===== config.mk =====
export PLATFORM = ihp-sg13g2
export DESIGN_NAME = sci_host_link
export DESIGN_NICKNAME = d
export VERILOG_FILES = /design/src/rtl/sci_host_link.sv
export SDC_FILE = /design/constraint.sdc
export NUM_CORES = 1
export LEC_CHECK = 0
export ABC_CLOCK_PERIOD_IN_PS = 1700
export BUFFER_PORTS_ARGS = -buffer_cell sg13g2_buf_2
export CAP_MARGIN = 40
export CORE_AREA = 22 22 196 199
export CTS_CLUSTER_DIAMETER = 150
export DETAILED_ROUTE_END_ITERATION = 6
export DIE_AREA = 0 0 218 221
export MAX_ROUTING_LAYER = Metal4
export SYNTH_ARGS = -nofsm -noshare
export SYNTH_HDL_FRONTEND = slang
export SYNTH_SLANG_ARGS = --single-unit

===== constraint.sdc =====
create_clock -name clk -period 1.7 [get_ports clk]
set_input_delay 0.34 -clock clk [delete_from_list [all_inputs] [get_ports clk]]
set_output_delay 0.34 -clock clk [all_outputs]
set_load 0.05 [all_outputs]

===== src/rtl/sci_host_link.sv =====
// rtl/sci_host_link.sv - host-side UART protocol engine driving the NN core serial link
`timescale 1ns/1ps
module sci_host_link #(
  parameter int         I_NUM   = 16,
  parameter int         O_NUM   = 32,
  parameter int         TIMEOUT = 1000000,
  parameter logic [7:0] HDR_TX  = 8'hA5,
  parameter logic [7:0] HDR_RX  = 8'h5A
) (
  input  logic             clk,
  input  logic             rst_n,
  input  logic             req,
  input  logic [I_NUM-1:0] a_vec,
  output logic             busy,
  output logic             done,
  output logic [O_NUM-1:0] result,
  output logic             err,
  output logic [1:0]       err_code,
  output logic [7:0]       tx_data,
  output logic             tx_start,
  input  logic             tx_ready,
  input  logic [7:0]       rx_data,
  input  logic             rx_ready,
  input  logic             rx_error
);
  localparam int IB  = (I_NUM + 7) / 8;
  localparam int OB  = (O_NUM + 7) / 8;
  localparam int NB  = (IB > OB) ? IB : OB;
  localparam int BCW = $clog2(NB + 1);
  localparam int TCW = $clog2(TIMEOUT + 1);

  typedef enum logic [3:0] {
    S_IDLE, S_TX_HDR, S_TX_ACK, S_TX_IDLE, S_TX_BYTE,
    S_RX_HDR, S_RX_BYTE, S_DONE, S_ERROR
  } state_t;

  state_t           state, state_n;
  logic [IB*8-1:0]  sh, sh_n;
  logic [OB*8-1:0]  rbuf, rbuf_n;
  logic [BCW-1:0]   byte_cnt, byte_cnt_n;
  logic [TCW-1:0]   tcnt, tcnt_n;
  logic             rdy_s, rdy_p, rer_s, rer_p;
  logic [7:0]       rx_dq;
  logic             busy_n, done_n, err_n, tx_start_n;
  logic [1:0]       err_code_n;
  logic [7:0]       tx_data_n;
  logic [O_NUM-1:0] result_n;
  logic             rdy_ev, rer_ev, rx_last, to_hit;

  // rx flags and data are registered together so an event sees the byte that raised it
  assign rdy_ev  = rdy_s & ~rdy_p;
  assign rer_ev  = rer_s & ~rer_p;
  assign rx_last = (byte_cnt == BCW'(OB - 1));
  assign to_hit  = (tcnt == TCW'(TIMEOUT - 1));

  always_ff @(posedge clk) begin
    if (!rst_n) begin
      state    <= S_IDLE;
      sh       <= '0;
      rbuf     <= '0;
      byte_cnt <= '0;
      tcnt     <= '0;
      rdy_s    <= 1'b0;
      rdy_p    <= 1'b0;
      rer_s    <= 1'b0;
      rer_p    <= 1'b0;
      rx_dq    <= '0;
      busy     <= 1'b0;
      done     <= 1'b0;
      err      <= 1'b0;
      err_code <= '0;
      tx_data  <= '0;
      tx_start <= 1'b0;
      result   <= '0;
    end else begin
      state    <= state_n;
      sh       <= sh_n;
      rbuf     <= rbuf_n;
      byte_cnt <= byte_cnt_n;
      tcnt     <= tcnt_n;
      rdy_s    <= rx_ready;
      rdy_p    <= rdy_s;
      rer_s    <= rx_error;
      rer_p    <= rer_s;
      rx_dq    <= rx_data;
      busy     <= busy_n;
      done     <= done_n;
      err      <= err_n;
      err_code <= err_code_n;
      tx_data  <= tx_data_n;
      tx_start <= tx_start_n;
      result   <= result_n;
    end
  end

  always_comb begin
    state_n    = state;
    sh_n       = sh;
    rbuf_n     = rbuf;
    byte_cnt_n = byte_cnt;
    tcnt_n     = tcnt;
    busy_n     = busy;
    done_n     = 1'b0;
    err_n      = 1'b0;
    err_code_n = err_code;
    tx_data_n  = tx_data;
    tx_start_n = 1'b0;
    result_n   = result;
    case (state)
      S_IDLE: begin
        if (req) begin
          sh_n              = '0;
          sh_n[I_NUM-1:0]   = a_vec;
          busy_n            = 1'b1;
          err_code_n        = 2'd0;
          byte_cnt_n        = '0;
          state_n           = S_TX_HDR;
        end
      end
      S_TX_HDR: begin
        if (tx_ready) begin
          tx_data_n  = HDR_TX;
          tx_start_n = 1'b1;
          state_n    = S_TX_ACK;
        end
      end
      S_TX_ACK: begin
        if (!tx_ready) state_n = S_TX_IDLE;
      end
      S_TX_IDLE: begin
        if (tx_ready) begin
          if (byte_cnt < BCW'(IB)) begin
            state_n = S_TX_BYTE;
          end else begin
            byte_cnt_n = '0;
            tcnt_n     = '0;
            state_n    = S_RX_HDR;
          end
        end
      end
      S_TX_BYTE: begin
        tx_data_n  = sh[7:0];
        tx_start_n = 1'b1;
        sh_n       = sh >> 8;
        byte_cnt_n = byte_cnt + BCW'(1);
        state_n    = S_TX_ACK;
      end
      S_RX_HDR: begin
        if (rer_ev) begin
          err_n = 1'b1; err_code_n = 2'd2; state_n = S_ERROR;
        end else if (rdy_ev) begin
          if (rx_dq == HDR_RX) begin
            tcnt_n  = '0;
            state_n = S_RX_BYTE;
          end else begin
            err_n = 1'b1; err_code_n = 2'd3; state_n = S_ERROR;
          end
        end else if (to_hit) begin
          err_n = 1'b1; err_code_n = 2'd1; state_n = S_ERROR;
        end else begin
          tcnt_n = tcnt + TCW'(1);
        end
      end
      S_RX_BYTE: begin
        if (rer_ev) begin
          err_n = 1'b1; err_code_n = 2'd2; state_n = S_ERROR;
        end else if (rdy_ev) begin
          for (int i = 0; i < OB; i++)
            if (byte_cnt == BCW'(i)) rbuf_n[i*8 +: 8] = rx_dq;
          byte_cnt_n = byte_cnt + BCW'(1);
          tcnt_n     = '0;
          if (rx_last) begin
            result_n = rbuf_n[O_NUM-1:0];
            done_n   = 1'b1;
            state_n  = S_DONE;
          end
        end else if (to_hit) begin
          err_n = 1'b1; err_code_n = 2'd1; state_n = S_ERROR;
        end else begin
          tcnt_n = tcnt + TCW'(1);
        end
      end
      S_DONE, S_ERROR: begin
        busy_n  = 1'b0;
        state_n = S_IDLE;
      end
      default: state_n = S_IDLE;
    endcase
  end
endmodule


==> results of run 1 <==
-- cell usage after synthesis (all sizes together), types with 7 or more instances --
| library cell | n |
|---|---|
| nand4 | 12 |
| mux2 | 35 |
| nand2 | 73 |
| a22oi | 39 |
| buf | 64 |
| dfrbpq | 125 |
| or4 | 7 |
| inv | 53 |
| a21oi | 73 |
| o21ai | 34 |
| nor2b | 11 |
| and2 | 25 |
| nor4 | 13 |
| nor2 | 50 |
| nor3 | 12 |
| nand3 | 38 |
| nand2b | 16 |
-- cell families after synthesis --
| group | synth area share |
|---|---|
| AO/OA/AOI/OAI | 0.128 |
| XOR/XNOR | 0.00122 |
| buffers and inverters | 0.0902 |
| flip-flops | 0.517 |
| multiplexers | 0.0536 |
| other | 0.000612 |
| AND/OR/NAND/NOR | 0.210 |
-- power breakdown --
| part | switching, mW | total (mW) | internal [mW] |
|---|---|---|---|
| Combinational | 0.812 | 1.26 | 0.452 |
| Sequential | 0.0795 | 4.36 | 4.28 |
| Clock | 1.11 | 3.90 | 2.79 |
-- worst paths after layout --
path | end | from | slack, ns | depth (start not counted)
setup / recovery | tcnt[18]$_SDFFE_PN0P_ | tcnt[0]$_SDFFE_PN0P_ | 0.15 | 6
hold / removal | rdy_s$_SDFF_PN0_ | rx_ready | 0.13 | 2
setup reg to reg | tcnt[18]$_SDFFE_PN0P_ | tcnt[0]$_SDFFE_PN0P_ | 0.15 | 6
hold reg to reg | rer_p$_SDFF_PN0_ | rer_s$_SDFF_PN0_ | 0.28 | 1
-- cell type report --
type / count / area, um2
clock inverters: 3 / 16.3
multi-input cells: 466 / 4660
fillers: 1771 / 15400
tie cells: 125 / 907
flip-flops and latches: 125 / 6120
clock buffers: 49 / 1500
inverters: 53 / 288
repair buffers: 157 / 1320
-- stage by stage --
step                      worst slack (ns)  hold slack, ns  instance area (um2)  utilization
after global placement               0.202           0.276                13300        0.440
final                                0.146           0.126                14800        0.490
after global routing                0.0374          0.0990                14800        0.490
after detailed placement             0.172           0.280                13300        0.440
after CTS                            0.162           0.100                14800        0.490
after floorplan                      0.230           0.263                12800            -
-- flip-flops by register name (all words and copies together) (netlist names) --
signal / cells
busy: 1
byte_cnt: 3
done: 1
err: 1
err_code: 2
rbuf: 24
rdy_p: 1
rdy_s: 1
rer_p: 1
rer_s: 1
result: 32
rx_dq: 8
sh: 16
state: 4
tcnt: 20
tx_data: 8
tx_start: 1
-- cells in the final DEF (no fill, tap or decap), types with 9 or more instances in the layout --
cell type	instances
sg13g2_dfrbpq_1	125
sg13g2_tiehi	125
sg13g2_buf_2	80
sg13g2_buf_1	75
sg13g2_nand2_1	73
sg13g2_a21oi_1	73
sg13g2_inv_1	56
sg13g2_nor2_1	47
sg13g2_a22oi_1	39
sg13g2_nand3_1	38
sg13g2_mux2_1	35
sg13g2_buf_8	35
sg13g2_o21ai_1	34
sg13g2_and2_1	25
sg13g2_nand2b_1	16
sg13g2_buf_16	16
sg13g2_nand4_1	12
sg13g2_nor3_1	10
sg13g2_nor4_1	9
-- layer usage --
| metal | up-vias | global-route usage | wire length (um) | share of wire |
|---|---|---|---|---|
| Metal3 | 86 | 0.0980 | 9540 | 0.42 |
| Metal4 | 0 | 0 | 601 | 0.026 |
| Metal5 | - | - | 0 | 0 |
| Metal2 | 2444 | 0.170 | 12600 | 0.55 |
| Metal1 | 2941 | - | - | - |
==> impl_metrics.tcl, run 1 <==
set metrics [dict create \
    final_report_setup_violation_count 0 \
    numClockSinks 125 \
    failing_checks "fanout limit" \
    grt_remaining_overflow 0 \
    period_utilization_post_route 0.914 \
    htree_num_levels 5 \
    critPathCaptureType "flip-flop" \
    post-layout-total-power_mw 9.52 \
    initial_antenna_violation_count 0 \
    post_cts.repair.setup_buffers 0 \
    critPathRequiredTime_ns 1.94 \
    synthFlopType "sg13g2_dfrbpq_1" \
    drt-pass1-iter-count 4 \
    timing.fmax_mhz 643 \
    pwr_density_cell_nw_per_um2 642 \
    drt_iter0_markers 259 \
    cts_bufs_inserted 49 \
    route.antenna.remaining_nets 0 \
    max-vdd-ir-drop_uv 8200 \
    nets 1007 \
    worst_clock_skew_ns 0.00919 \
    worst_skew_pair.late_latency_ns 0.37 \
    syn_inst 709 \
    yosys-top-cells-area "sg13g2_dfrbpq_1, sg13g2_a21oi_1, sg13g2_mux2_1" \
    fanout_violations 1 \
    worst-path-buf-inv 0 \
    io-pin-count 76 \
    place_hpwl_mm 17.3 \
    die_h_um 221 \
    cp_cell_sequence "and3_2, and4_1, nand4_1, or4_1, nor3_1, mux2_1" \
    timing.critical_path.slowest_cell_delay_ns 0.30 \
    stdcell_count 978 \
    placed_cells_incl_taps 926 \
    gpl.final_weighted_congestion 0.636 \
    drc_errors 0 \
    worst_path_dominant_cell_family "simple AND/OR/NAND/NOR gates" \
    outcome "finished, violations left" \
    numPortBuffers 75 \
    root_buffer "sg13g2_buf_8" \
    design.die.area_um2 48200 \
    synth_area_per_cell_um2 16.7 \
    post_cts.resized_instances 0 \
    clock_transition_at_the_registers_of_the_reported_paths_ns 0.02 \
    setup_tns_ns 0 \
    placement_rows 46 \
    routed_via_density 5.59 \
    vias_in_the_first_global_route 5641 \
    chipWidth_um 218 \
    max-clock-path-buffers 3 \
    hold_class "input pin to flip-flop" \
    timing_hold_violations_final 0 \
    floorplan.initialDensity 0.392 \
    antennaDiodeCount 0 \
    critPathLaunchType "flip-flop" \
    vias_after_detailed_routing 5471 \
    nWellTaps 0 \
    maxSlewHeadroom 0.869 \
    layout-drive-gt1-share 0.148 \
    wl_per_cell_um 23.3 \
    worstPathMaxFanout 7 \
    p_leak_nw 1040 \
    synth_sequential_area_ratio 0.517 \
    drv_slew 0 \
    totalWireLength_mm 22.8 \
    setup.worst_path.class "flip-flop to flip-flop" \
    grt_pass1_wl_mm 36.0 \
    layout-area-overhead-vs-synth_pct 24.9 \
    grt_max_degree 17 \
    worst_path_max_delay_cell "sg13g2_or4_1" \
    groute.usage.overall 0.0901 \
    synthDominantCellAreaShare 0.517 \
    synthDistinctLibCells 35 \
    cts_tree "built" \
    synth.yosys.warnings 1 \
    unrepaired_setup_endpoints_after_global_routing "no" \
    maxCapViolCount 0 \
    finalCriticalPeriod_ns 1.55 \
    core-area_um2 30200 \
    synth_top_area_cell "sg13g2_dfrbpq_1" \
    cts_hold_repair.buffers 0 \
    tightest_slew_ns 0.328 \
    critical_path_arrival_ns 1.80 \
    synth_area_um2 11900 \
    synth-seq-cells 125 \
]
No activity file was read; power rests on OpenSTA's default activity.
==> run 2: changes to the inputs <==
- SETUP_SLACK_MARGIN: unset -> 0.5
==> run 2 against run 1 <==
Compared with the run above: the run still ends with fanout limit unresolved; die area stayed put; critical path depth increased by 9; core utilization rose by 5.0 points; power is 5.1% higher; global-route usage is 0.44 points higher; fmax is 8.7% higher; clock skew fell by 0.00058 ns; critical path type unchanged; largest cell class unchanged.
==> impl_metrics.tcl, run 2 (same netlist as run 1, synthesis figures left out) <==
set metrics [dict create \
    outcome "finished, violations left" \
    failing_checks "fanout limit" \
    numPortBuffers 75 \
    finalCriticalPeriod_ns 1.43 \
    critPathRequiredTime_ns 1.94 \
    root_buffer "sg13g2_buf_8" \
    mostFrequentLayoutCells "sg13g2_tiehi, sg13g2_buf_2, sg13g2_dfrbpq_1" \
    max-vdd-ir-drop_uv 49500 \
    critPathCaptureType "flip-flop" \
    drc_errors 0 \
    initial_antenna_violation_count 0 \
    final_report_setup_violation_count 0 \
    cts_hold_repair.buffers 0 \
    p_switching_mw 2.14 \
    design.die.area_um2 48200 \
    worst_clock_skew_ns 0.00861 \
    timing_hold_violations_final 0 \
    setup.worst_path.class "flip-flop to flip-flop" \
    htree_num_levels 5 \
    drt-pass1-iter-count 4 \
    numClockSinks 125 \
    cts_tree "built" \
    nWellTaps 0 \
    mostFrequentLayoutCell "sg13g2_tiehi" \
    switching_share 0.214 \
    routed_via_density 5.55 \
    tightest_slew_ns 0.439 \
    grt_remaining_overflow 0 \
    drt_iter0_markers 295 \
    period_utilization_post_route 0.841 \
    pwr_density_cell_nw_per_um2 612 \
    reg_top3 "result: 32 flops, rbuf: 24 flops, tcnt: 20 flops" \
    core-area_um2 30200 \
    timing.fmax_mhz 700 \
    hold_class "input pin to flip-flop" \
    worst_skew_pair.late_latency_ns 0.37 \
    min_delay_src "rx_data[2]" \
    io-pin-count 76 \
    postLayoutCoreUtil 0.540 \
    maxCapViolCount 0 \
    drv_slew 0 \
    layout-drive-gt1-share 0.254 \
    max-clock-path-buffers 3 \
    vias_in_the_first_global_route 5946 \
    worstPathMaxFanout 4 \
    power.share.combinational 0.172 \
    grt_pass1_wl_mm 37.9 \
    place_hpwl_mm 17.1 \
    vias_after_detailed_routing 5910 \
    clock_transition_at_the_registers_of_the_reported_paths_ns 0.02 \
    power.share.sequential 0.438 \
    max_flop_register "result" \
    route.antenna.remaining_nets 0 \
    wl_per_cell_um 23.5 \
    maxSlewHeadroom 0.825 \
    largest_reg_flops 32 \
    power.internal_mw 7.85 \
    critPathLaunch "state[2]$_SDFFE_PN0P_" \
    unrepaired_setup_endpoints_after_global_routing "yes" \
    chipWidth_um 218 \
    setup_tns_ns 0 \
    reg2reg_slack_ns 0.27 \
    critical_path_arrival_ns 1.67 \
    gpl.final_weighted_congestion 0.642 \
    rr_startpoint "state[2]$_SDFFE_PN0P_" \
    fanout_violations 1 \
    antennaDiodeCount 0 \
    groute.usage.overall 0.0945 \
    fillers 1677 \
    nets 1092 \
    power.clock.fraction 0.390 \
    holdWs_ns 0.126 \
    p_leak_nw 982 \
    layout-area-overhead-vs-synth_pct 37.7 \
    critPathLaunchType "flip-flop" \
    placement_rows 46 \
    die_h_um 221 \
    cts_bufs_inserted 49 \
    totalWireLength_mm 25.1 \
    floorplan.initialDensity 0.392 \
    grt_max_degree 17 \
]
run 2: final timing paths:
check | cells after the start | end
setup / recovery | 15 | state[0]$_SDFFE_PN0P_
hold / removal | 2 | rx_dq[2]$_SDFF_PN0_
setup reg to reg | 15 | state[0]$_SDFFE_PN0P_
hold reg to reg | 1 | rer_p$_SDFF_PN0_
run 2: timing repair:
item | CTS | global route
hold endpoints to repair | 0 | 0
setup endpoints to repair | 111 | 104
pin swaps | 44 | 59
gates cloned | 0 | 0
setup buffers | 66 | 25
resized for setup | 91 | 52
run 2: worst max-delay path, cell delays in order (launching register included):
cell,delay [ns]
sg13g2_dfrbpq_2,0.20
sg13g2_buf_8,0.08
sg13g2_or2_1,0.12
sg13g2_buf_1,0.07
sg13g2_buf_1,0.06
sg13g2_buf_1,0.06
sg13g2_buf_1,0.06
sg13g2_buf_1,0.07
sg13g2_buf_1,0.07
sg13g2_buf_1,0.07
sg13g2_buf_1,0.07
sg13g2_buf_1,0.07
sg13g2_a21oi_2,0.06
sg13g2_nor2_1,0.04
sg13g2_mux2_1,0.12
sg13g2_a21oi_1,0.06
run 2: metal layers:
metal	global-route usage	vias up	routed length (um)	part of all wire
Metal4	0.00103	0	1090	0.044
Metal3	0.102	170	10100	0.40
Metal1	-	3122	-	-
Metal5	-	-	0	0
Metal2	0.178	2618	13900	0.55
run 2: area by class of cell:
cell class | instances | area [um2] | area share
Sequential cell | 125 | 6150 | 0.377
Multi-Input combinational cell | 466 | 4920 | 0.301
Timing Repair Buffer | 242 | 2520 | 0.155
Clock buffer | 51 | 1520 | 0.0930
Tie cell | 125 | 907 | 0.0556
Inverter | 53 | 288 | 0.0177
Clock inverter | 3 | 16.3 | 0.00100
run 2: power by group through the flow:
| stage | clock network [mW] | registers [mW] | logic (mW) |
|---|---|---|---|
| 3_5_place_dp | 0 | 4.40 | 1.24 |
| 4_1_cts | 3.95 | 4.38 | 1.49 |
| 2_1_floorplan | 0 | 4.47 | 0.921 |
| 3_3_place_gp | 0 | 4.40 | 1.24 |
| 5_1_grt | 4.10 | 4.40 | 1.85 |
| 6_report | 3.90 | 4.38 | 1.72 |
run 2: per-stage QoR:
stage               instance area (um2)  cells  setup WS, ns  power [mW]
floorplan                         12900    833         0.292        5.39
global placement                  13300    920         0.168        5.64
detailed placement                13300    920         0.147        5.64
CTS                               15800   1040         0.336        9.81
global route                      16300   1065         0.208        10.3
finish                            16300   1065         0.271        10.0
==> run 3: changes to the inputs <==
- ABC_CLOCK_PERIOD_IN_PS: 1700 -> 1200
- clock period: 1.7 -> 1.2 ns (I/O delays scaled with it)
==> run 3 against run 2 <==
Compared with the run above: the run ends with fanout limit, setup timing unresolved; clock skew is 0.015 ns higher; first-iteration DRC count is 0.68% lower; non-clock buffer count is 124 higher; design area grew 15%; critical path type unchanged.
==> impl_metrics.tcl, run 3 (same netlist as run 1, synthesis figures left out) <==
set metrics [dict create \
    outcome "finished, violations left" \
    failing_checks "fanout limit, setup timing" \
    layout-drive-gt1-share 0.332 \
    timing.final.ws_setup_ns -0.214 \
    power.share.combinational 0.209 \
    groute.usage.overall 0.104 \
    max-clock-path-buffers 3 \
    vias_after_detailed_routing 6345 \
    p_switching_mw 3.27 \
    drt-pass1-iter-count 4 \
    place_hpwl_mm 18.3 \
    placement_rows 46 \
    numClockSinks 125 \
    timing.critical_path.slowest_cell_delay_ns 0.22 \
    postLayoutCoreUtil 0.622 \
    setup.worst_path.class "flip-flop to flip-flop" \
    grt_max_degree 17 \
    grt_remaining_overflow 0 \
    cp_cell_sequence "buf_1, nand2b_1, nor2_2, nand3_1, buf_2, buf_8, buf_16, nor2_2, buf_1, nand2_2, a21oi_2" \
    power.clock.fraction 0.373 \
    holdWs_ns 0.0375 \
    routed_via_density 5.33 \
    totalWireLength_mm 27.8 \
    worst_clock_skew_ns 0.0232 \
    placed_cells_incl_taps 1021 \
    reg2reg_depth 11 \
    worst_path_max_delay_cell "sg13g2_dfrbpq_2" \
    final_report_setup_violation_count 93 \
    power.internal_mw 11.7 \
    reg_top3 "result: 32 flops, rbuf: 24 flops, tcnt: 20 flops" \
    wl_per_cell_um 23.3 \
    layout-area-overhead-vs-synth_pct 58.5 \
    setup_tns_ns -11.24 \
    critPathRequiredTime_ns 1.45 \
    htree_num_levels 5 \
    maxCapViolCount 0 \
    pwr_density_cell_nw_per_um2 798 \
    vias_in_the_first_global_route 6298 \
    cts_tree "built" \
    hold_class "input pin to flip-flop" \
    gpl.final_weighted_congestion 0.647 \
    route.antenna.remaining_nets 0 \
    timing_hold_violations_final 0 \
    critPathCapture "rbuf[13]$_SDFFE_PN0P_" \
    power.share.sequential 0.418 \
    critPathLaunchType "flip-flop" \
    grt_pass1_wl_mm 41.8 \
    worstPathMaxFanout 8 \
    max-vdd-ir-drop_uv 11100 \
    tightest_slew_ns 0.235 \
    max_flop_register "result" \
    cts_bufs_inserted 49 \
    critPathCaptureType "flip-flop" \
    clock_transition_at_the_registers_of_the_reported_paths_ns 0.02 \
    floorplan.initialDensity 0.392 \
    seq_area_um2 6230 \
    mostFrequentLayoutCells "sg13g2_buf_1, sg13g2_tiehi, sg13g2_buf_8" \
    finalCriticalPeriod_ns 1.41 \
    timing.fmax_mhz 707 \
    period_utilization_post_route 1.18 \
    drt_iter0_markers 293 \
    critPathLaunch "state[1]$_SDFFE_PN0P_" \
    numPortBuffers 75 \
    chipWidth_um 218 \
    stdcell_count 1190 \
    drv_slew 0 \
    nWellTaps 0 \
    drc_errors 0 \
    switching_share 0.218 \
    core-area_um2 30200 \
    nets 1216 \
    p_leak_nw 894 \
    fanout_violations 1 \
    multi_input_logic_area_um2 5140 \
    antennaDiodeCount 0 \
    maxSlewHeadroom 0.906 \
    critical_path.reg2reg.endpoint "rbuf[13]$_SDFFE_PN0P_" \
    fillers 1491 \
    design.die.area_um2 48200 \
    critical_path_arrival_ns 1.67 \
    mostFrequentLayoutCell "sg13g2_buf_1" \
    largest_reg_flops 32 \
    root_buffer "sg13g2_buf_8" \
    reg2reg_slack_ns -0.21 \
    initial_antenna_violation_count 0 \
    unrepaired_setup_endpoints_after_global_routing "yes" \
    worst_skew_pair.late_latency_ns 0.38 \
    die_h_um 221 \
    rr_startpoint "state[1]$_SDFFE_PN0P_" \
    io-pin-count 76 \
]
## run 3: cell count changes in the layout (fill, tap and decap cells not counted), sizes merged
cell         delta
dlygate4sd3     +9
buf           +116
## run 3: how the worst min path moves through the flow
stage / startpoint / depth (start not counted) / endpoint
2_1_floorplan: rer_s$_SDFF_PN0_ / 1 / rer_p$_SDFF_PN0_
3_3_place_gp: tx_data[5]$_SDFFE_PN0P_ / 2 / tx_data[5]$_SDFFE_PN0P_
3_5_place_dp: tx_data[5]$_SDFFE_PN0P_ / 2 / tx_data[5]$_SDFFE_PN0P_
4_1_cts: rx_data[5] / 2 / rx_dq[5]$_SDFF_PN0_
5_1_grt: rx_error / 2 / rer_s$_SDFF_PN0_
6_report: rx_error / 2 / rer_s$_SDFF_PN0_
## run 3: layout make-up
cell class,count,share of cell area
Sequential cell,125,0.331
Clock inverter,3,0.000869
Timing Repair Buffer,366,0.249
Clock buffer,52,0.0812
Multi-Input combinational cell,466,0.274
Inverter,53,0.0154
Tie cell,125,0.0483
## run 3: stage by stage
step / power [mW] / setup slack, ns / area, um2
final: 15.0 / -0.214 / 18800
after floorplan: 8.03 / -0.207 / 13400
after global placement: 8.33 / -0.211 / 14400
after global routing: 15.5 / -0.303 / 18800
after CTS: 14.8 / -0.148 / 17900
after detailed placement: 8.37 / -0.235 / 14400
## run 3: repair_timing
item	in CTS	in global routing
hold buffers	0	9
gates resized for setup	234	68
pin swaps	51	45
setup buffers	66	39
endpoints found under the setup margin	159	166
endpoints found under the hold margin	0	9
## run 3: worst max-delay path: cells and delay by family, from the launching register on
kind,cells,cell delay (ns)
buffers and inverters,5,0.51
AOI/OAI and AO/OA,1,0.06
and+or+nand+nor,5,0.52
DFF,1,0.22
## run 3: metal layers
metal | vias to the layer above | track usage | wire length [um]
Metal1 | 3376 | - | -
Metal2 | 2808 | 0.201 | 16000
Metal3 | 161 | 0.109 | 10900
Metal4 | 0 | 0.000653 | 905
Metal5 | - | - | 0
## run 3: power groups by stage
stage	Sequential (mW)	Clock [mW]	Combinational [mW]
2_1_floorplan	6.35	0	1.68
3_3_place_gp	6.24	0	2.09
3_5_place_dp	6.25	0	2.12
4_1_cts	6.26	5.63	2.86
5_1_grt	6.29	5.90	3.35
6_report	6.27	5.59	3.14
